==> src/rtl/seq_pattern_tx_if.sv <==
// Request/stream bundle for seq_pattern_tx: burst controls in, serial stream and status out.
// x_valid qualifies x_out and match_exp; there is no ready, so the stream advances every cycle x_valid is high.
interface seq_pattern_tx_if #(
    parameter int CNT_W = 8,
    parameter int GAP_W = 4
);
    logic             start;
    logic [CNT_W-1:0] count;
    logic [GAP_W-1:0] gap;
    logic             overlap_en;
    logic             abort;
    logic             x_out;
    logic             x_valid;
    logic             match_exp;
    logic             busy;
    logic             done;

    modport master (
        output start, count, gap, overlap_en, abort,
        input  x_out, x_valid, match_exp, busy, done
    );

    modport slave (
        input  start, count, gap, overlap_en, abort,
        output x_out, x_valid, match_exp, busy, done
    );
endinterface

==> src/rtl/seq_pattern_tx.sv <==
// Serial transmitter emitting `count` copies of a fixed pattern, gapped, back-to-back or overlapped,
// plus the match strobe a detector for the same pattern is expected to raise.
module seq_pattern_tx #(
    parameter int             PAT_W   = 5,
    parameter logic [PAT_W-1:0] PATTERN = 5'b10110,
    parameter int             OVL_LEN = 2,
    parameter int             CNT_W   = 8,
    parameter int             GAP_W   = 4
) (
    input  logic               clk,
    input  logic               rst,
    seq_pattern_tx_if.slave    bus,
    output logic [1:0]         dbg_state
);
    localparam int IDX_W = (PAT_W > 1) ? $clog2(PAT_W) : 1;
    localparam logic [IDX_W-1:0] IDX_LAST = IDX_W'(PAT_W - 1);
    localparam logic [IDX_W-1:0] IDX_OVL  = IDX_W'(OVL_LEN);

    typedef enum logic [1:0] {IDLE = 2'd0, SEND = 2'd1, GAP = 2'd2} state_t;

    state_t           state, state_n;
    logic [IDX_W-1:0] idx, idx_n;
    logic [CNT_W-1:0] rem, rem_n;
    logic [GAP_W-1:0] gcnt, gcnt_n;
    logic [GAP_W-1:0] gap_q, gap_n;
    logic             ovl_q, ovl_n;
    logic             done_n;

    assign dbg_state = state;

    // The state registers describe the bit shown on the outputs in the same cycle,
    // so outputs are registered from the next-state values.
    always_comb begin
        state_n = state;
        idx_n   = idx;
        rem_n   = rem;
        gcnt_n  = gcnt;
        gap_n   = gap_q;
        ovl_n   = ovl_q;
        done_n  = 1'b0;
        case (state)
            IDLE: begin
                if (bus.start && !bus.abort && (bus.count != '0)) begin
                    state_n = SEND;
                    idx_n   = '0;
                    rem_n   = bus.count;
                    gap_n   = bus.gap;
                    ovl_n   = bus.overlap_en;
                end
            end
            SEND: begin
                if (bus.abort) begin
                    state_n = IDLE;
                end else if (idx == IDX_LAST) begin
                    rem_n = rem - CNT_W'(1);
                    if (rem == CNT_W'(1)) begin
                        state_n = IDLE;
                        done_n  = 1'b1;
                    end else if (gap_q != '0) begin
                        state_n = GAP;
                        gcnt_n  = gap_q;
                    end else if (ovl_q) begin
                        idx_n = IDX_OVL;
                    end else begin
                        idx_n = '0;
                    end
                end else begin
                    idx_n = idx + 1'b1;
                end
            end
            GAP: begin
                if (bus.abort) begin
                    state_n = IDLE;
                end else begin
                    gcnt_n = gcnt - GAP_W'(1);
                    if (gcnt == GAP_W'(1)) begin
                        state_n = SEND;
                        idx_n   = '0;
                    end
                end
            end
            default: state_n = IDLE;
        endcase
    end

    always_ff @(posedge clk) begin
        if (rst) begin
            state         <= IDLE;
            idx           <= '0;
            rem           <= '0;
            gcnt          <= '0;
            gap_q         <= '0;
            ovl_q         <= 1'b0;
            bus.x_out     <= 1'b0;
            bus.x_valid   <= 1'b0;
            bus.match_exp <= 1'b0;
            bus.busy      <= 1'b0;
            bus.done      <= 1'b0;
        end else begin
            state         <= state_n;
            idx           <= idx_n;
            rem           <= rem_n;
            gcnt          <= gcnt_n;
            gap_q         <= gap_n;
            ovl_q         <= ovl_n;
            bus.x_out     <= (state_n == SEND) && PATTERN[IDX_LAST - idx_n];
            bus.x_valid   <= (state_n != IDLE);
            bus.match_exp <= (state_n == SEND) && (idx_n == IDX_LAST);
            bus.busy      <= (state_n != IDLE);
            bus.done      <= done_n;
        end
    end
endmodule

==> src/flat_wrapper.sv <==
// flat-port wrapper written by rule: the top's interface ports become plain ports
module seq_pattern_tx_flat 
#(
    parameter int             PAT_W   = 5,
    parameter logic [PAT_W-1:0] PATTERN = 5'b10110,
    parameter int             OVL_LEN = 2,
    parameter int             CNT_W   = 8,
    parameter int             GAP_W   = 4
)
  (clk, rst, dbg_state, bus_start, bus_count, bus_gap, bus_overlap_en, bus_abort, bus_x_out, bus_x_valid, bus_match_exp, bus_busy, bus_done);
  seq_pattern_tx_if #(.CNT_W(CNT_W), .GAP_W(GAP_W)) bus_i ();
  input  logic clk;
  input  logic rst;
  output logic [1:0] dbg_state;
  input wire logic [$bits(bus_i.start)-1:0] bus_start;
  input wire logic [$bits(bus_i.count)-1:0] bus_count;
  input wire logic [$bits(bus_i.gap)-1:0] bus_gap;
  input wire logic [$bits(bus_i.overlap_en)-1:0] bus_overlap_en;
  input wire logic [$bits(bus_i.abort)-1:0] bus_abort;
  output wire logic [$bits(bus_i.x_out)-1:0] bus_x_out;
  output wire logic [$bits(bus_i.x_valid)-1:0] bus_x_valid;
  output wire logic [$bits(bus_i.match_exp)-1:0] bus_match_exp;
  output wire logic [$bits(bus_i.busy)-1:0] bus_busy;
  output wire logic [$bits(bus_i.done)-1:0] bus_done;
  assign bus_i.start = bus_start;
  assign bus_i.count = bus_count;
  assign bus_i.gap = bus_gap;
  assign bus_i.overlap_en = bus_overlap_en;
  assign bus_i.abort = bus_abort;
  assign bus_x_out = bus_i.x_out;
  assign bus_x_valid = bus_i.x_valid;
  assign bus_match_exp = bus_i.match_exp;
  assign bus_busy = bus_i.busy;
  assign bus_done = bus_i.done;
  seq_pattern_tx #(.PAT_W(PAT_W), .PATTERN(PATTERN), .OVL_LEN(OVL_LEN), .CNT_W(CNT_W), .GAP_W(GAP_W)) u_core (.clk(clk), .rst(rst), .bus(bus_i), .dbg_state(dbg_state));
endmodule
==> config.mk <==
export PLATFORM = asap7
export DESIGN_NAME = seq_pattern_tx_flat
export DESIGN_NICKNAME = d
export VERILOG_FILES = /design/src/rtl/seq_pattern_tx_if.sv /design/src/rtl/seq_pattern_tx.sv /design/src/flat_wrapper.sv
export SDC_FILE = /design/constraint.sdc
export NUM_CORES = 1
export LEC_CHECK = 0
export ABC_CLOCK_PERIOD_IN_PS = 220
export BUFFER_PORTS_ARGS = -buffer_cell BUFx2_ASAP7_75t_R
export CORE_UTILIZATION = 54
export CORNER = BC
export DETAILED_ROUTE_END_ITERATION = 6
export PLACE_DENSITY = 0.75
export SYNTH_ARGS = -nofsm -noshare
export SYNTH_HDL_FRONTEND = slang
export SYNTH_SLANG_ARGS = --single-unit
==> constraint.sdc <==
# times in ps, capacitances in fF
create_clock -name clk -period 220 [get_ports clk]
set_input_delay 22 -clock clk [delete_from_list [all_inputs] [get_ports clk]]
set_output_delay 22 -clock clk [all_outputs]
set_load 3 [all_outputs]
==> run metrics, run 1 <==
synthesized-area fraction occupied by xor and xnor cells=0.0147; minimum clock period=209 ps; first-pass GRT wire length=666 um; vias=1664; Slew Viols, Final=0; Tot Pwr=364 uW; routability cong.=0.517; Post-route DRC=0; starting DRC count in detailed routing=49; gr usage total=0.0742; Die Y=8.36 um; Post-Syn Nets=191; adder-cell area share of the yosys netlist=0; RSZ-0062 raised after global routing=no; core area=39.2 sq um; Primary FF master, synth=DFFHQNx1; synth warn=1; die area=69.8 sq um; Finished Core Util=0.646; Post-synth ARST share=0; largest family of logic cells by synthesized area=compound AO/OA/AOI/OAI gates; Startpoint Class=flip-flop; worst path cell trace=BUFx3 -> AND2x2 -> AO32x1 -> BUFx6f -> OA21x2 -> OAI21x1 -> AOI221x1; Fill cells=200; Max Cap Violations=0; footprint of the multi-input gates=12.5 sq um; clk slew on worst S/H paths=33 ps; post-route ant nets=0; post-DP HPWL=309 um; crit path DAT=235 ps; maximum clock frequency=4780 MHz; Max FO, Critical Path=14; FF/Latch Area=7.58 sq um; worst hold stages=2; postcts setup bufs=0; CTS-repair resized insts=0; nets=221; P per Cell Area=14400 nW/um^2; # diodes=0; Pre-antenna DRT Iters=2; Clock Tree Buf Depth=2; mapped cell area=21.8 sq um; Largest stage delay, worst path=61 ps; CTS tree=built; Clk Latency, worst-skew pair=38 ps; grt total ovfl=0; CTS hold repair buffers=1; fin crit share=0.950; clk sinks=26; Cell Rows=23; VDD IR max=4.44 mV; # IOs=24; Worst Path Required=246 ps; Seq cells post-synth=26; initial core utilization=0.556; library cells used by synthesis=29; CTS root buf=BUFx2; Tightest Pin Transition=74.3 ps; vias in the first global route=1581; final setup fails=0; post-synthesis simple-gate area fraction=0.234; Worst slew margin=0.768; Post-Route WL=399 um; H-tree levels=1; share of cells above drive strength 1=0.350; CP Class=flip-flop to flip-flop; post-synthesis compound-gate area fraction=0.322; syn_area_per_cell=0.125 sq um; Lkg Pwr=0.0152 uW; TritonCTS buffer count=3; largest net degree at the start of global routing=15; status=complete, no violations; CP endpoint kind=flip-flop; worst hold-check path type=primary input to flip-flop; Vias/cell=6.68; worst r2r path cells=7; crit path max-delay cell type=DFFHQNx1; Final Hold Viols=0; Seq/Total Area, Yosys=0.347; drt wl/cell=1.60 um; cells after synthesis=174; port bufs=23; die width=8.36 um; setup total negative slack=0 ps; synthesis-to-finish area growth=16.1%; clk_skew=3.79 ps
## area by class of cell
type                    count  area share
multi-input cells         117       0.491
clock buffers               4      0.0132
repair buffers             34       0.104
flip-flops and latches     26       0.299
inverters                  22      0.0391
well taps                  46      0.0529
## cells in the final DEF, fill, tap and decap left out, types with 5 or more instances in the layout
cell type / n
BUFx2: 30
DFFHQNx1: 26
INVx1: 20
AO21x1: 15
NAND2x1: 9
AND3x1: 9
OA21x2: 9
AOI21x1: 8
OAI21x1: 8
AND2x2: 7
OR3x1: 7
OA211x2: 7
NOR2x1: 7
BUFx3: 6
AND4x1: 5
## per-layer routing
layer | global-route usage | routed length [um]
M2 | 0.172 | 162
M3 | 0.142 | 183
M4 | 0.0284 | 39
M5 | 0.0210 | 13
M6 | 0 | 0
M7 | 0 | 0
## state kept, by name, summed over array words and instances, names as in the netlist
register / cells
u_core.bus.done: 1
u_core.bus.match_exp: 1
u_core.bus.x_out: 1
u_core.bus.x_valid: 1
u_core.dbg_state: 2
u_core.gap_q: 4
u_core.gcnt: 4
u_core.idx: 3
u_core.ovl_q: 1
u_core.rem: 8
## worst max-delay path, delay by kind of cell (launching register included)
family	cells	cell delay, ps
DFF	1	61
AOI/OAI and AO/OA	4	68
buffers and inverters	2	41
and+or+nand+nor	1	25
## metrics by stage
step | hold slack [ps] | setup WS, ps | cell area [sq um] | instances
2_1_floorplan | 18.4 | 16.1 | 21.8 | 174
3_3_place_gp | 40.6 | 14.6 | 24.7 | 241
3_5_place_dp | 40.8 | 11.5 | 24.7 | 241
4_1_cts | 1.44 | 12.3 | 25.1 | 246
5_1_grt | 0.0132 | 3.14 | 25.3 | 249
6_report | 1.33 | 11.0 | 25.3 | 249
## Yosys cell counts, types with 5 or more instances
| cell | instances | area (sq um) |
|---|---|---|
| AND4x1 | 5 | 0.510 |
| AO21x1 | 15 | 1.31 |
| BUFx2 | 7 | 0.510 |
| OA21x2 | 9 | 0.919 |
| OA211x2 | 7 | 0.816 |
| AND2x2 | 7 | 0.612 |
| OR3x1 | 7 | 0.612 |
| NAND2x1 | 9 | 0.787 |
| NOR2x1 | 7 | 0.612 |
| INVx1 | 20 | 0.875 |
| AND3x1 | 9 | 0.787 |
| OAI21x1 | 8 | 0.933 |
| AOI21x1 | 8 | 0.933 |
| DFFHQNx1 | 26 | 7.58 |
## cell families (layout without fill, tap and decap cells)
kind of cell,after synthesis,count (layout)
DFF,26,26
AOI/OAI and AO/OA,60,60
buffers and inverters,31,60
and+or+nand+nor,55,55
xor gates and xnor gates,2,2
## worst paths after layout
check,startpoint,endpoint,slack [ps]
setup / recovery,u_core.dbg_state[1],u_core.rem[7],11
setup reg to reg,u_core.dbg_state[1],u_core.rem[7],11
hold / removal,bus_gap[0],u_core.gap_q[0],1
hold reg to reg,u_core.gcnt[2],u_core.gcnt[2],50
## where the power goes
group          internal, uW  switching [uW]  total (uW)
combinational          41.2            41.8        82.9
clock                  29.6            54.5        84.2
sequential              189            8.41         197
(Power assumes the default switching activity.)
==> run 2: changes to the inputs <==
--- a/config.mk
+++ b/config.mk
@@ -10,7 +10,7 @@
 export CORE_UTILIZATION = 54
 export CORNER = BC
 export DETAILED_ROUTE_END_ITERATION = 6
-export PLACE_DENSITY = 0.75
+export PLACE_DENSITY = 0.84
 export SYNTH_ARGS = -nofsm -noshare
 export SYNTH_HDL_FRONTEND = slang
 export SYNTH_SLANG_ARGS = --single-unit
==> run metrics, run 2 (synthesis results as in run 1) <==
status=complete, no violations (unchanged); reg2reg setup slack=17 ps (was 11 ps); crit path max-delay cell type=DFFHQNx1 (unchanged); CP top delay family=flip-flops (was compound AO/OA/AOI/OAI gates); first-pass GRT wire length=672 um (was 666 um); clk_skew=4.75 ps (was 3.79 ps); Vias/cell=6.62 (was 6.68); share of cells above drive strength 1=0.343 (was 0.350); Post-Route WL=397 um (was 399 um); TritonCTS buffer count=3 (unchanged); CTS-repair resized insts=0 (unchanged); routing usage on M2=0.152 (was 0.172); synthesis-to-finish area growth=15.2% (was 16.1%); Die Y=8.36 um (unchanged); # diodes=0 (unchanged); Largest stage delay, worst path=60 ps (was 61 ps); Bufs and invs on worst path=1 (was 2); Max Cap Violations=0 (unchanged); H-tree levels=1 (unchanged); Worst slew margin=0.772 (was 0.768); crit path DAT=230 ps (was 235 ps); Clock Tree Buf Depth=2 (unchanged); die area=69.8 sq um (unchanged); # IOs=24 (unchanged); worst path cell trace=INVx2 -> OR3x1 -> OR3x1 -> OA211x2 -> XOR2x2 -> AOI221x1 (was BUFx3 -> AND2x2 -> AO32x1 -> BUFx6f -> OA21x2 -> OAI21x1 -> AOI221x1); minimum clock period=203 ps (was 209 ps); Finished Core Util=0.641 (was 0.646); Final Hold Viols=0 (unchanged); post-route ant nets=0 (unchanged); CP dominant cell by count=OR3x1; final worst setup slack=16.6 ps (was 11.0 ps); starting DRC count in detailed routing=48 (was 49); placed inst area=24.7 sq um (about the same); Post-route DRC=0 (unchanged); drt wl/cell=1.61 um (was 1.60 um); CTS tree=built (unchanged); setup total negative slack=0 ps (unchanged); grt total ovfl=0 (unchanged); largest registers=u_core.rem x8, u_core.gap_q x4, u_core.gcnt x4 (unchanged); CP Class=flip-flop to flip-flop (unchanged); routability cong.=0.499 (was 0.517); Clk Latency, worst-skew pair=38 ps (about the same); max reg flops=8 (unchanged); Tot Pwr=362 uW (was 364 uW); CP endpoint kind=flip-flop (unchanged); worst hold-check path type=primary input to flip-flop (unchanged); VDD IR max=4.68 mV (was 4.44 mV); fin crit share=0.925 (was 0.950); post-DP HPWL=316 um (was 309 um); core area=39.2 sq um (unchanged); final setup fails=0 (unchanged); postcts setup bufs=0 (unchanged); Tightest Pin Transition=72.9 ps (was 74.3 ps); GR M3 Demand/Resource=0.165 (was 0.142); die width=8.36 um (unchanged); Worst Path Required=247 ps (was 246 ps); Placement Setup Slack=11.0 ps (was 11.5 ps); Cell Rows=23 (unchanged); P per Cell Area=14400 nW/um^2 (about the same); nets=219 (was 221); RSZ-0062 raised after global routing=no (unchanged); most used routing layer=M3 (was M2); Max FO, Critical Path=7 (was 14); Lkg Pwr=0.0151 uW (was 0.0152 uW); Final Instance Area=25.2 sq um (was 25.3 sq um); footprint of the multi-input gates=12.5 sq um (unchanged); initial core utilization=0.556 (unchanged); vias=1635 (was 1664); clk slew on worst S/H paths=33 ps (about the same); gr usage total=0.0745 (was 0.0742); most frequent cells in the layout=BUFx2, DFFHQNx1, INVx1 (unchanged); M4 Use GR=0.0266 (was 0.0284); Startpoint Class=flip-flop (unchanged); Slew Viols, Final=0 (unchanged); clk sinks=26 (unchanged); vias in the first global route=1624 (was 1581); FF/Latch Area=7.58 sq um (unchanged); largest net degree at the start of global routing=15 (unchanged); maximum clock frequency=4920 MHz (was 4780 MHz); port bufs=23 (unchanged); Biggest register=u_core.rem (unchanged); Pre-antenna DRT Iters=2 (unchanged); Fill cells=218 (was 200); CTS root buf=BUFx2 (unchanged); commonest non-fill, non-tap cell in the layout=BUFx2 (unchanged)
==> run 2: cell type report <==
type / count / share of cell area
inverters: 22 / 0.0394
flip-flops and latches: 26 / 0.301
well taps: 46 / 0.0533
repair buffers: 32 / 0.0974
multi-input cells: 117 / 0.495
clock buffers: 4 / 0.0133
==> run 2: worst paths after layout <==
| check | from | end | cells past startpoint |
|---|---|---|---|
| worst max-delay path | u_core.dbg_state[1] | u_core.bus.x_out | 6 |
| worst min-delay path | bus_gap[1] | u_core.gap_q[1] | 2 |
| worst max register to register | u_core.dbg_state[1] | u_core.bus.x_out | 6 |
| worst min register to register | u_core.rem[6] | u_core.rem[6] | 2 |
==> run 2: metrics by stage <==
stage,hold slack (ps),cells
2_1_floorplan,18.4,174
3_3_place_gp,40.5,242
3_5_place_dp,40.7,242
4_1_cts,0.978,247
5_1_grt,0.261,247
6_report,1.08,247
==> run 2: power by group <==
part | leakage (uW) | internal, uW | switching, uW
Combinational | 0.0107 | 39.9 | 41.9
Sequential | 0.00425 | 189 | 8.30
Clock | 0.000217 | 29.6 | 53.5
Total | 0.0151 | 258 | 104
==> run 2: per-layer routing <==
metal  routed length [um]  vias to the layer above
M7                      0                        -
M6                      0                        0
M5                     15                        0
M4                     33                       19
M3                    206                       90
M2                    142                      850
M1                      -                      676
==> run 2: repair_timing <==
item	4_1_cts	5_1_grt
endpoints found under the hold margin	1	0
setup endpoints to repair	0	0
hold buffers	1	0
==> run 2: worst reg2reg max path, stage by stage (launching register included) <==
cell	delay, ps
DFFHQNx1	60
INVx2	15
OR3x1	34
OR3x1	25
OA211x2	30
XOR2x2	21
AOI221x1	10
==> run 3: changes to the inputs <==
--- a/config.mk
+++ b/config.mk
@@ -5,12 +5,13 @@
 export SDC_FILE = /design/constraint.sdc
 export NUM_CORES = 1
 export LEC_CHECK = 0
-export ABC_CLOCK_PERIOD_IN_PS = 220
+export ABC_CLOCK_PERIOD_IN_PS = 170
 export BUFFER_PORTS_ARGS = -buffer_cell BUFx2_ASAP7_75t_R
-export CORE_UTILIZATION = 54
+export CORE_MARGIN = 0.5
+export CORE_UTILIZATION = 51
 export CORNER = BC
 export DETAILED_ROUTE_END_ITERATION = 6
-export PLACE_DENSITY = 0.84
+export PLACE_DENSITY = 0.83
 export SYNTH_ARGS = -nofsm -noshare
 export SYNTH_HDL_FRONTEND = slang
 export SYNTH_SLANG_ARGS = --single-unit
==> constraint.sdc (replaced) <==
# times in ps, capacitances in fF
create_clock -name clk -period 170 [get_ports clk]
set_input_delay 17 -clock clk [delete_from_list [all_inputs] [get_ports clk]]
set_output_delay 17 -clock clk [all_outputs]
set_load 3 [all_outputs]
==> run metrics, run 3 (synthesis results as in run 1) <==
status=finished, violations left (was complete, no violations); failing checks=negative hold slack, negative setup slack; reg2reg setup slack=-23 ps (was 17 ps); # diodes=0 (unchanged); internal power=355 uW (was 258 uW); Worst slew margin=0.842 (was 0.772); Slew Viols, Final=0 (unchanged); first-pass GRT wire length=816 um (was 672 um); Worst Path Required=197 ps (was 247 ps); drt wl/cell=1.69 um (was 1.61 um); clk_skew=4.73 ps (was 4.75 ps); nets=275 (was 219); post-DP HPWL=345 um (was 316 um); post-route ant nets=0 (unchanged); TritonCTS buffer count=3 (unchanged); final setup fails=18 (was 0); minimum clock period=193 ps (was 203 ps); die area=56.9 sq um (was 69.8 sq um); worst hold-check path type=primary input to flip-flop (unchanged); placed inst area=28.8 sq um (was 24.7 sq um); worst r2r path cells=7 (was 6); CP Class=flip-flop to flip-flop (unchanged); FF/Latch Area=7.61 sq um (was 7.58 sq um); Vias/cell=6.58 (was 6.62); clk sinks=26 (unchanged); Clk Latency, worst-skew pair=39 ps (was 38 ps); Fill cells=189 (was 218); largest net degree at the start of global routing=16 (was 15); Critical R2R Capture=u_core.bus.x_out (unchanged); crit path DAT=219 ps (was 230 ps); Post-Route WL=516 um (was 397 um); die width=7.54 um (was 8.36 um); fin crit share=1.13 (was 0.925); Startpoint Class=flip-flop (unchanged); Lkg Pwr=0.0222 uW (was 0.0151 uW); sw power=152 uW (was 104 uW); Finished Core Util=0.736 (was 0.641); Clock Tree Buf Depth=2 (unchanged); core area=42.0 sq um (was 39.2 sq um); initial core utilization=0.520 (was 0.556); Tightest Pin Transition=50.6 ps (was 72.9 ps); maximum clock frequency=5190 MHz (was 4920 MHz); Post-route DRC=0 (unchanged); vias=2006 (was 1635); # IOs=24 (unchanged); grt total ovfl=0 (unchanged); gr usage total=0.114 (was 0.0745); combinational cell fraction of total power=0.301 (was 0.226); max reg flops=8 (unchanged); footprint of the multi-input gates=12.9 sq um (was 12.5 sq um); min-delay src=rst (was bus_gap[1]); P per Cell Area=16400 nW/um^2 (was 14400 nW/um^2); worst hold slack=-0.437 ps (was 1.08 ps); Final Hold Viols=1 (was 0); Final Instance Area=30.9 sq um (was 25.2 sq um); synthesis-to-finish area growth=41.6% (was 15.2%); DRT M2 WL=177 um (was 142 um); starting DRC count in detailed routing=61 (was 48); Pre-antenna DRT Iters=4 (was 2); Die Y=7.54 um (was 8.36 um); clk slew on worst S/H paths=36 ps (was 33 ps); CTS root buf=BUFx2 (unchanged); Cell Rows=24 (was 23); Max FO, Critical Path=5 (was 7); worst r2r src=u_core.dbg_state[1] (unchanged); Hold Path Sink=u_core.rem[0] (was u_core.gap_q[1]); H-tree levels=1 (unchanged); most frequent cells in the layout=BUFx3, BUFx2, DFFHQNx1 (was BUFx2, DFFHQNx1, INVx1); Biggest register=u_core.rem (unchanged); port bufs=23 (unchanged); Clock Power Share=0.203 (was 0.230); worst hold stages=3 (was 2); vias in the first global route=1909 (was 1624); M4 WL=45 um (was 33 um); uppermost layer routed=M5 (unchanged); CP endpoint kind=flip-flop (unchanged); routability cong.=0.560 (was 0.499); RSZ-0062 raised after global routing=yes (was no); commonest non-fill, non-tap cell in the layout=BUFx3 (was BUFx2); CTS tree=built (unchanged); Sw Share=0.300 (was 0.287); Max Cap Violations=0 (unchanged); final worst setup slack=-22.7 ps (was 16.6 ps); Sequential Power Share=0.496 (was 0.544); WL M3=275 um (was 206 um); VDD IR max=5.17 mV (was 4.68 mV); share of cells above drive strength 1=0.514 (was 0.343); largest registers=u_core.rem x8, u_core.gap_q x4, u_core.gcnt x4 (unchanged)
## run 3: critical path: stages, from the launching register on
cell and delay [ps]:
DFFHQNx1 44, BUFx6f 17, INVx5 5, OR3x2 27
BUFx6f 15, OR4x1 27, OA211x2 32, AOI221x1 12
## run 3: worst max path at each step
stage / startpoint / endpoint / cells past startpoint
after floorplan: u_core.dbg_state[1] / u_core.bus.x_out / 7
after global placement: bus_count[5] / u_core.bus.x_out / 7
after detailed placement: bus_count[5] / u_core.bus.x_out / 7
after CTS: u_core.dbg_state[1] / u_core.bus.x_out / 7
after global routing: u_core.dbg_state[1] / u_core.bus.x_out / 7
final: u_core.dbg_state[1] / u_core.bus.x_out / 7
## run 3: area by class of cell
cell class              count  area share
flip-flops and latches     26       0.246
repair buffers             88       0.246
clock buffers               3     0.00708
multi-input cells         117       0.419
clock inverters             1     0.00236
well taps                  48      0.0453
inverters                  22      0.0340
## run 3: power by group through the flow
stage | Combinational [uW] | Clock [uW] | Sequential, uW
4_1_cts | 149 | 102 | 252
3_5_place_dp | 139 | 0 | 260
2_1_floorplan | 90.3 | 0 | 263
6_report | 153 | 103 | 252
5_1_grt | 157 | 106 | 253
3_3_place_gp | 136 | 0 | 260
## run 3: routing by layer
metal,GRT usage,up-vias
M1,-,788
M6,0,0
M7,0,-
M3,0.250,128
M5,0.0346,0
M4,0.0286,21
M2,0.234,1069
## run 3: through the flow
| step | hold WS [ps] | cells | TNS [ps] | setup WS [ps] | total power, uW |
|---|---|---|---|---|---|
| 2_1_floorplan | 13.4 | 174 | -145 | -21.4 | 353 |
| 3_3_place_gp | 37.7 | 284 | -190 | -20.1 | 397 |
| 3_5_place_dp | 39.0 | 284 | -251 | -25.5 | 399 |
| 4_1_cts | 0.935 | 304 | -174 | -17.9 | 503 |
| 5_1_grt | 0.458 | 305 | -308 | -25.3 | 515 |
| 6_report | -0.437 | 305 | -241 | -22.7 | 508 |
## run 3: repair_timing
item                                    CTS  global route
gates resized for setup                   9             1
endpoints found under the setup margin   20            20
hold buffers                              6             0
pin swaps                                12             5
setup buffers                            10             1
hold endpoints to repair                 10             0
cloned                                    1             0
